[config.mk]
export PLATFORM = ihp-sg13g2
export DESIGN_NAME = spi_master
export DESIGN_NICKNAME = d
export VERILOG_FILES = /design/src/rtl/spi_master.sv
export SDC_FILE = /design/constraint.sdc
export NUM_CORES = 1
export LEC_CHECK = 0
export BUFFER_PORTS_ARGS = -buffer_cell sg13g2_buf_2
export CAP_MARGIN = 30
export CORE_ASPECT_RATIO = 0.5
export CORE_MARGIN = 20
export CORE_UTILIZATION = 37
export CTS_BUF_LIST = sg13g2_buf_16
export DETAILED_ROUTE_END_ITERATION = 8
export SYNTH_ARGS = -nofsm -noshare
export SYNTH_HDL_FRONTEND = slang
export SYNTH_SLANG_ARGS = --single-unit
[constraint.sdc]
create_clock -name clk -period 2.1 [get_ports clk]
set_input_delay 0.105 -clock clk [delete_from_list [all_inputs] [get_ports clk]]
set_output_delay 0.105 -clock clk [all_outputs]
set_load 0.1 [all_outputs]
[src/rtl/spi_master.sv]
// SPI initiator: serialises one word per wr pulse on sck/mosi/ss and captures miso
// into bus_out, with programmable sck divider, CPOL/CPHA and rdy/rdy_ack handshake.
module spi_master #(
    parameter int MAX_BITS_PER_WORD = 8,
    parameter int DIV_WIDTH         = 8
) (
    input  logic                         clk,
    input  logic                         rst,
    input  logic                         en_i,
    input  logic [1:0]                   mode_i,
    input  logic [DIV_WIDTH-1:0]         clk_div_i,
    input  logic [3:0]                   bit_per_word_i,
    input  logic                         lsb_first_i,
    input  logic                         hold_ss_i,
    input  logic [MAX_BITS_PER_WORD-1:0] bus_in_i,
    input  logic                         wr_i,
    output logic                         busy_o,
    output logic [MAX_BITS_PER_WORD-1:0] bus_out_o,
    output logic                         rdy_o,
    input  logic                         rdy_ack_i,
    output logic                         overrun_o,
    output logic                         sck_o,
    output logic                         mosi_o,
    output logic                         ss_o,
    input  logic                         miso_i
);

    localparam int         MB    = MAX_BITS_PER_WORD;
    localparam logic [4:0] MAX_N = 5'(MAX_BITS_PER_WORD);

    typedef enum logic [1:0] {
        IDLE  = 2'd0,
        LEAD  = 2'd1,
        SHIFT = 2'd2,
        TRAIL = 2'd3
    } state_t;

    // Effective word length: 0 or anything above the bus width means a full word.
    function automatic logic [4:0] word_len(input logic [3:0] bpw);
        if (bpw == 4'd0 || {1'b0, bpw} > MAX_N) begin
            return MAX_N;
        end else begin
            return {1'b0, bpw};
        end
    endfunction

    // Bus position of the idx-th bit on the wire.
    function automatic logic [4:0] bit_pos(input logic [4:0] idx, input logic [4:0] n,
                                           input logic lsb);
        if (lsb) begin
            return idx;
        end else begin
            return n - 5'd1 - idx;
        end
    endfunction

    function automatic logic word_bit(input logic [MB-1:0] w, input logic [4:0] pos);
        logic [MB-1:0] sh;
        sh = w >> pos;
        return sh[0];
    endfunction

    state_t               state_q, state_d;
    logic [DIV_WIDTH-1:0] cnt_q, cnt_d;
    logic [DIV_WIDTH-1:0] div_q, div_d;
    logic [5:0]           half_q, half_d;
    logic [4:0]           n_q, n_d;
    logic                 cpol_q, cpol_d;
    logic                 cpha_q, cpha_d;
    logic                 lsb_q, lsb_d;
    logic [MB-1:0]        tx_q, tx_d;
    logic [MB-1:0]        rx_q, rx_d;
    logic [MB-1:0]        bus_out_q, bus_out_d;
    logic                 sck_q, sck_d;
    logic                 mosi_q, mosi_d;
    logic                 ss_q, ss_d;
    logic                 busy_q, busy_d;
    logic                 rdy_q, rdy_d;
    logic                 ovr_q, ovr_d;

    logic                 phase_end_s;
    logic [DIV_WIDTH-1:0] cnt_next_s;
    logic                 last_half_s;
    logic [4:0]           samp_idx_s;
    logic [4:0]           drive_idx_s;
    logic [4:0]           n_new_s;
    logic                 complete_s;

    // Each half-period is H = div+1 cycles: the counter reloads at zero and never wraps.
    assign phase_end_s = (cnt_q == {DIV_WIDTH{1'b0}});
    assign cnt_next_s  = phase_end_s ? div_q : cnt_q - DIV_WIDTH'(1);
    assign last_half_s = (half_q == ({1'b0, n_q, 1'b0} - 6'd1));
    assign samp_idx_s  = half_q[5:1];
    assign drive_idx_s = cpha_q ? samp_idx_s : samp_idx_s + 5'd1;
    assign n_new_s     = word_len(bit_per_word_i);

    // Next-state, pin and completion logic.
    always_comb begin
        state_d    = state_q;
        cnt_d      = cnt_q;
        div_d      = div_q;
        half_d     = half_q;
        n_d        = n_q;
        cpol_d     = cpol_q;
        cpha_d     = cpha_q;
        lsb_d      = lsb_q;
        tx_d       = tx_q;
        rx_d       = rx_q;
        sck_d      = sck_q;
        mosi_d     = mosi_q;
        ss_d       = ss_q;
        busy_d     = busy_q;
        complete_s = 1'b0;

        if (!en_i) begin
            state_d = IDLE;
            ss_d    = 1'b1;
            sck_d   = mode_i[1];
            mosi_d  = 1'b1;
            busy_d  = 1'b0;
        end else begin
            case (state_q)
                IDLE: begin
                    sck_d = mode_i[1];
                    if (wr_i) begin
                        n_d    = n_new_s;
                        cpol_d = mode_i[1];
                        cpha_d = mode_i[0];
                        lsb_d  = lsb_first_i;
                        div_d  = clk_div_i;
                        cnt_d  = clk_div_i;
                        tx_d   = bus_in_i;
                        rx_d   = {MB{1'b0}};
                        half_d = 6'd0;
                        busy_d = 1'b1;
                        ss_d   = 1'b0;
                        // CPHA=0 presents the first bit before the first sck edge.
                        mosi_d = mode_i[0] ? 1'b1
                                           : word_bit(bus_in_i, bit_pos(5'd0, n_new_s, lsb_first_i));
                        state_d = ss_q ? LEAD : SHIFT;
                    end else if (!hold_ss_i) begin
                        ss_d = 1'b1;
                    end else begin
                        ss_d = ss_q;
                    end
                end
                LEAD: begin
                    cnt_d = cnt_next_s;
                    if (phase_end_s) begin
                        state_d = SHIFT;
                    end else begin
                        state_d = LEAD;
                    end
                end
                SHIFT: begin
                    cnt_d = cnt_next_s;
                    if (phase_end_s) begin
                        sck_d = ~sck_q;
                        // Even half-periods end in a leading edge, odd ones in a trailing edge.
                        if (half_q[0] == cpha_q) begin
                            rx_d = rx_q | ({{(MB-1){1'b0}}, miso_i} << bit_pos(samp_idx_s, n_q, lsb_q));
                        end else if (!last_half_s) begin
                            mosi_d = word_bit(tx_q, bit_pos(drive_idx_s, n_q, lsb_q));
                        end else begin
                            mosi_d = mosi_q;
                        end
                        if (last_half_s) begin
                            state_d = TRAIL;
                        end else begin
                            half_d = half_q + 6'd1;
                        end
                    end else begin
                        state_d = SHIFT;
                    end
                end
                TRAIL: begin
                    cnt_d = cnt_next_s;
                    if (phase_end_s) begin
                        state_d    = IDLE;
                        busy_d     = 1'b0;
                        ss_d       = ~hold_ss_i;
                        mosi_d     = 1'b1;
                        complete_s = 1'b1;
                    end else begin
                        state_d = TRAIL;
                    end
                end
                default: begin
                    state_d = IDLE;
                    busy_d  = 1'b0;
                    ss_d    = 1'b1;
                end
            endcase
        end
    end

    // Completion handshake: a fresh word beats a same-cycle acknowledge.
    always_comb begin
        bus_out_d = bus_out_q;
        rdy_d     = rdy_q;
        ovr_d     = ovr_q;
        if (complete_s) begin
            bus_out_d = rx_q;
            rdy_d     = 1'b1;
            ovr_d     = (ovr_q | rdy_q) & ~rdy_ack_i;
        end else if (rdy_ack_i) begin
            rdy_d = 1'b0;
            ovr_d = 1'b0;
        end else begin
            rdy_d = rdy_q;
            ovr_d = ovr_q;
        end
    end

    // State and output registers.
    always_ff @(posedge clk or posedge rst) begin
        if (rst) begin
            state_q   <= IDLE;
            cnt_q     <= {DIV_WIDTH{1'b0}};
            div_q     <= {DIV_WIDTH{1'b0}};
            half_q    <= 6'd0;
            n_q       <= MAX_N;
            cpol_q    <= 1'b0;
            cpha_q    <= 1'b0;
            lsb_q     <= 1'b0;
            tx_q      <= {MB{1'b0}};
            rx_q      <= {MB{1'b0}};
            bus_out_q <= {MB{1'b0}};
            sck_q     <= 1'b0;
            mosi_q    <= 1'b1;
            ss_q      <= 1'b1;
            busy_q    <= 1'b0;
            rdy_q     <= 1'b0;
            ovr_q     <= 1'b0;
        end else begin
            state_q   <= state_d;
            cnt_q     <= cnt_d;
            div_q     <= div_d;
            half_q    <= half_d;
            n_q       <= n_d;
            cpol_q    <= cpol_d;
            cpha_q    <= cpha_d;
            lsb_q     <= lsb_d;
            tx_q      <= tx_d;
            rx_q      <= rx_d;
            bus_out_q <= bus_out_d;
            sck_q     <= sck_d;
            mosi_q    <= mosi_d;
            ss_q      <= ss_d;
            busy_q    <= busy_d;
            rdy_q     <= rdy_d;
            ovr_q     <= ovr_d;
        end
    end

    assign busy_o    = busy_q;
    assign bus_out_o = bus_out_q;
    assign rdy_o     = rdy_q;
    assign overrun_o = ovr_q;
    assign sck_o     = sck_q;
    assign mosi_o    = mosi_q;
    assign ss_o      = ss_q;

endmodule
==> flow_summary.yaml, run 1 <==
sta:
  worstMarginPinSlew_ns: 0.406
  skew_ns: 0.00660
  max_freq_ghz: 0.544
  setup_viol: 0
  hold_viol: 0
  relSlewSlack: 0.838
  setup_tns_ns: 0
  grt_setup_unrepaired: "false"
  drv_fanout: 1
  finalCritPeriodShare: 0.875
  worst_hold_slack_ns: 0.0468
  slew_viol_final: 0
  period_minus_slack_ns: 1.84
worst_setup_path:
  required_ns: 2.18
  r2r_slack_ns: 0.26
  worstReg2RegEnd: "half_q[3]$_DFFE_PP0P_"
  rr_worst_depth: 9
  arrival_ns: 1.92
  worst-setup-path-type: "flip-flop to flip-flop"
  cp-end-kind: "flip-flop"
  crit-reg2reg-launch: "n_q[0]$_DFFE_PP0P_"
  cp-startpoint: "n_q[0]$_DFFE_PP0P_"
  critPathLaunchType: "flip-flop"
  crit_fanout: 8
placed_design:
  routabilityCongestion: 0.481
  place_hpwl_mm: 9.85
  port_buffers: 43
synth:
  yosys.area.top_type: "dfrbpq_1"
  synth.avg_cell_area_sq_um: 15.9
  netlist_area_sq_um: 6750
  syn_inst: 424
  ys_types: 35
  yosys_warnings: 1
  ys_seq_elements: 60
  syn-num-nets: 454
  yosysTopAreaCellShare: 0.436
  seq_area_frac_synth: 0.436
  synth_area_leaders: "dfrbpq_1 44%, mux2_1 8.3%, o21ai_1 7.3%"
pwr:
  power.internal_uw: 3580
  p_per_area_nw_per_um2: 600
  combPwrFrac: 0.236
  power.leakage_uw: 0.637
  peakVddDrop_uv: 8650
  clockPowerShare: 0.337
  swShare: 0.247
  totalPowerFinal_uw: 4750
  seq_power_share: 0.427
  power_switching_uw: 1170
grt:
  grt_pass1_vias: 3318
  antenna_found_initial: 0
  grt_pass1_wl_mm: 20.4
  grt_start_max_net_pins: 17
  track_usage: 0.0562
  overflow: 0
outcome:
  failed_checks: "fanout limit"
  status: "finished, violations left"
floorplan:
  initial_core_util: 0.390
  die_h_um: 135
  tap_cells: 0
  die_x_um: 231
  io_pins: 44
  die-area_sq_um: 31300
  fp-row-count: 24
  fp.coreArea_sq_um: 17300
routing:
  wirelength_metal2_mm: 6.97
  wl_metal3_mm: 5.48
  drtIter0Drc: 197
  metal4_length_um: 341
  drt-wirelength-per-cell_um: 25.7
  wirelength_mm: 12.8
  vias: 3174
  firstDrtPassIters: 4
  post_drt_via_cell_ratio: 6.37
  drc: 0
  ant_nets: 0
hold_path:
  holdCritStartpoint: "en_i"
  min_path_cells: 2
  hold_end: "sck_o$_DFFE_PP0P_"
  hold_class: "primary input to flip-flop"
finish:
  drive_above_1_share: 0.147
  nNetsFinal: 526
  nFillCells: 1020
  area_growth_syn_to_layout_pct: 17.2
  antennaDiodeCount: 0
clock_network:
  htree_num_levels: 4
  cts_root_buffer: "buf_16"
  cts_tree: "built"
  numCtsBuffers: 17
  cts_setup_buffers: 0
  cts_buffer_depth: 2
  cts.clk_slew.worst_paths_ns: 0.02
  clock-sinks: 60
  clock_latency_ns: 0.21
job:
  drv_cap: 0
cell families after synthesis:
family,count (synthesis),share of synthesized area
compound gates,107,0.154
xor+xnor,21,0.0452
buf+inv,51,0.0672
simple gates,151,0.197
mux,34,0.100
flops,60,0.436
layout by cell type, fill, tap and decap left out:
| cell | n |
|---|---|
| o21ai_1 | 54 |
| inv_2 | 1 |
| inv_1 | 23 |
| a221oi_1 | 9 |
| nand2_2 | 2 |
| mux2_1 | 31 |
| nor3_2 | 3 |
| or2_1 | 2 |
| a21oi_1 | 36 |
| or4_1 | 2 |
| nand4_1 | 4 |
| xnor2_1 | 17 |
| nand3_1 | 9 |
| and2_1 | 9 |
| xor2_1 | 4 |
| buf_2 | 44 |
| buf_1 | 37 |
| dfrbpq_1 | 60 |
| a22oi_1 | 4 |
| a21o_1 | 4 |
| nor4_2 | 1 |
| nor3_1 | 12 |
| buf_16 | 17 |
| buf_4 | 2 |
| nor2b_1 | 9 |
| nor4_1 | 1 |
| nand2b_2 | 2 |
| dlygate4sd3_1 | 1 |
| and3_1 | 2 |
| nand3b_1 | 5 |
| nor2_1 | 33 |
| nand2_1 | 41 |
| nand2b_1 | 13 |
| nor2_2 | 1 |
| mux4_1 | 3 |
flip-flops by register name, indices dropped and copies added (netlist names), 2 cells and up:
register   count
tx_q           8
bus_out_o      8
div_q          8
cnt_q          8
half_q         6
rx_q           8
n_q            4
state_q        2
critical path, stage by stage (launching register included):
cell,delay [ns]
dfrbpq_1,0.24
buf_1,0.18
nor3_2,0.10
or2_1,0.15
a221oi_1,0.16
nand4_1,0.24
and2_1,0.15
o21ai_1,0.29
o21ai_1,0.14
o21ai_1,0.05
area by class of cell:
class,instances,area (sq um),share of cell area
Multi-Input combinational cell,313,3350,0.424
Clock inverter,4,21.8,0.00275
Clock buffer,17,771,0.0975
Inverter,20,111,0.0140
Sequential cell,60,2940,0.372
Timing Repair Buffer,84,713,0.0901
layer usage:
| metal | track usage | vias up | share of wire |
|---|---|---|---|
| Metal4 | 0 | 2 | 0.027 |
| Metal1 | - | 1661 | - |
| Metal3 | 0.0874 | 67 | 0.43 |
| Metal5 | 0 | - | 0.00055 |
| Metal2 | 0.145 | 1444 | 0.54 |
per-stage QoR:
| step | cells | instance area [sq um] | utilization | setup WS (ns) |
|---|---|---|---|---|
| 2_1_floorplan | 424 | 6750 | - | 0.622 |
| 5_1_grt | 498 | 7910 | 0.458 | 0.109 |
| 4_1_cts | 498 | 7910 | 0.458 | 0.266 |
| 3_3_place_gp | 476 | 7100 | 0.411 | 0.324 |
| 3_5_place_dp | 476 | 7100 | 0.411 | 0.266 |
| 6_report | 498 | 7910 | 0.458 | 0.262 |
worst max path at each step:
stage | endpoint | slack [ns] | cells past startpoint
5_1_grt | half_q[4]$_DFFE_PP0P_ | 0.11 | 9
3_5_place_dp | half_q[3]$_DFFE_PP0P_ | 0.27 | 9
6_report | half_q[3]$_DFFE_PP0P_ | 0.26 | 9
4_1_cts | half_q[3]$_DFFE_PP0P_ | 0.27 | 9
3_3_place_gp | half_q[2]$_DFFE_PP0P_ | 0.32 | 9
2_1_floorplan | mosi_o$_DFFE_PP1P_ | 0.62 | 9
timing repair:
action                     4_1_cts  5_1_grt
resized for setup                0        0
setup endpoints to repair        0        0
hold endpoints to repair         1        0
hold buffers                     1        0
cells in the mapped netlist:
cell	count
nor2_1	33
buf_1	17
xor2_1	4
nor3_2	3
mux2_1	31
buf_8	2
nor2b_1	9
buf_16	1
buf_4	5
nand2_2	2
nand3b_1	5
or2_1	2
nand2_1	41
nand2b_2	2
mux4_1	3
a22oi_1	4
nor4_2	1
dfrbpq_1	60
nor3_1	12
or4_1	2
nand3_1	9
a21oi_1	36
nand4_1	4
nor2_2	1
a221oi_1	9
o21ai_1	54
buf_2	6
and2_1	9
nor4_1	1
xnor2_1	17
a21o_1	4
nand2b_1	13
inv_1	19
and3_1	2
inv_2	1
power by group through the flow:
stage                     logic (uW)  registers (uW)  clock network [uW]
after detailed placement        1110            2040                   0
after global placement          1100            2030                   0
after global routing            1240            2050                1660
final                           1120            2020                1600
after floorplan                  935            2010                   0
after CTS                       1120            2030                1620
No activity file was read; power rests on OpenSTA's default activity.
==> run 2: changes to the inputs <==
- CTS_BUF_LIST: sg13g2_buf_16 -> sg13g2_buf_8
==> flow_summary.yaml, run 2 (synthesized netlist as in run 1, its figures left out) <==
outcome:
  status: "finished, violations left"
  failed_checks: "fanout limit"
sta:
  finalCritPeriodShare: 0.878
  relSlewSlack: 0.842
  grt_setup_unrepaired: "false"
  max_freq_ghz: 0.542
  setup_tns_ns: 0
  worstMarginPinSlew_ns: 0.397
  hold_viol: 0
  setup_viol: 0
  period_minus_slack_ns: 1.84
  skew_ns: 0.00702
  slew_viol_final: 0
  layout_setup_ws_ns: 0.256
  drv_fanout: 1
floorplan:
  io_pins: 44
  die_h_um: 135
  fp-row-count: 24
  initial_core_util: 0.390
  die_x_um: 231
  die-area_sq_um: 31300
  fp.coreArea_sq_um: 17300
  tap_cells: 0
grt:
  grt_pass1_vias: 3305
  grt_start_max_net_pins: 17
  overflow: 0
  track_usage: 0.0555
  globalRoutemetal3Util: 0.0880
  antenna_found_initial: 0
  metal2_usage: 0.141
  grt_use_metal4: 0
  busiest_layer: "Metal2"
  grt_pass1_wl_mm: 20.1
finish:
  antennaDiodeCount: 0
  layout_commonest_cell: "dfrbpq_1"
  fin_cells: 498
  nNetsFinal: 526
  layout_common_cells: "60 x dfrbpq_1, 54 x o21ai_1, 44 x buf_2"
  area_growth_syn_to_layout_pct: 11.8
  nFillCells: 1054
  finalInstanceArea_sq_um: 7540
  drive_above_1_share: 0.147
worst_setup_path:
  crit_top_cell: "o21ai_1"
  worst-setup-path-type: "flip-flop to flip-flop"
  worstPathCellList: "buf_1 > nor3_2 > or2_1 > a221oi_1 > nand4_1 > and2_1 > o21ai_1 > o21ai_1 > o21ai_1"
  r2r_slack_ns: 0.26
  rr_worst_depth: 9
  critPathLaunchType: "flip-flop"
  required_ns: 2.19
  cp-end-kind: "flip-flop"
  worstReg2RegEnd: "half_q[2]$_DFFE_PP0P_"
  crit_slowest_cell: "o21ai_1"
  critPathMaxStageDelay_ns: 0.29
  arrival_ns: 1.93
  crit_fanout: 8
  crit-reg2reg-launch: "n_q[0]$_DFFE_PP0P_"
clock_network:
  cts_root_buffer: "buf_8"
  clock_latency_ns: 0.23
  cts_buffer_depth: 2
  htree_num_levels: 4
  cts_setup_buffers: 0
  cts-resized-gates: 0
  numCtsBuffers: 17
  clock-sinks: 60
  cts.clk_slew.worst_paths_ns: 0.03
  cts_tree: "built"
  cts_hold_buf: 1
placed_design:
  port_buffers: 43
  place_area_sq_um: 7100
  place_hpwl_mm: 9.85
  place_ws_ns: 0.266
  routabilityCongestion: 0.481
  dp.cells: 476
hold_path:
  holdCritStartpoint: "en_i"
  hold_end: "sck_o$_DFFE_PP0P_"
  min_path_cells: 2
  hold_class: "primary input to flip-flop"
routing:
  vias: 3131
  firstDrtPassIters: 4
  ant_nets: 0
  drtIter0Drc: 199
  wirelength_mm: 12.6
  drt-wirelength-per-cell_um: 25.3
  drc: 0
  post_drt_via_cell_ratio: 6.29
pwr:
  peakVddDrop_uv: 13200
  power.leakage_uw: 0.649
  p_per_area_nw_per_um2: 539
job:
  drv_cap: 0
## run 2: cell types whose count changed in the layout (fill, tap and decap cells not counted)
| cell | previous run | this run |
|---|---|---|
| buf_16 | 17 | 0 |
| buf_8 | 0 | 17 |
## run 2: critical path, delay by kind of cell, from the launching register on
family	cells	cell delay (ns)
AOI/OAI and AO/OA	4	0.64
buffers and inverters	1	0.18
DFF	1	0.24
and+or+nand+nor	4	0.65
## run 2: where the power goes
| part | switching, uW | internal, uW |
|---|---|---|
| clock network | 331 | 592 |
| registers | 127 | 1890 |
| logic | 610 | 510 |
| total | 1070 | 3000 |
## run 2: worst max path at each step
stage,startpoint,end,slack [ns],cells after the start
finish,n_q[0]$_DFFE_PP0P_,half_q[2]$_DFFE_PP0P_,0.26,9
global route,n_q[0]$_DFFE_PP0P_,half_q[4]$_DFFE_PP0P_,0.11,9
floorplan,n_q[0]$_DFFE_PP0P_,mosi_o$_DFFE_PP1P_,0.62,9
detailed placement,n_q[0]$_DFFE_PP0P_,half_q[3]$_DFFE_PP0P_,0.27,9
global placement,n_q[0]$_DFFE_PP0P_,half_q[2]$_DFFE_PP0P_,0.32,9
CTS,n_q[0]$_DFFE_PP0P_,half_q[2]$_DFFE_PP0P_,0.26,9
## run 2: routing by layer
layer / part of all wire / wire length (um)
Metal2: 0.55 / 6900
Metal3: 0.43 / 5430
Metal4: 0.020 / 254
Metal5: 0.0021 / 26
## run 2: area by class of cell
type,instances,area (sq um),share of cell area
multi-input combinational,313,3350,0.445
clock buffer,17,401,0.0532
inverter,20,111,0.0147
clock inverter,4,21.8,0.00289
timing repair buffer,84,713,0.0946
sequential,60,2940,0.390
## run 2: through the flow
stage | total power, uW | hold WS, ns | utilization
after floorplan | 2940 | 0.161 | -
after global placement | 3130 | 0.229 | 0.411
after detailed placement | 3150 | 0.237 | 0.411
after CTS | 4090 | 0.0203 | 0.436
after global routing | 4270 | 0.0165 | 0.436
final | 4070 | 0.0326 | 0.436
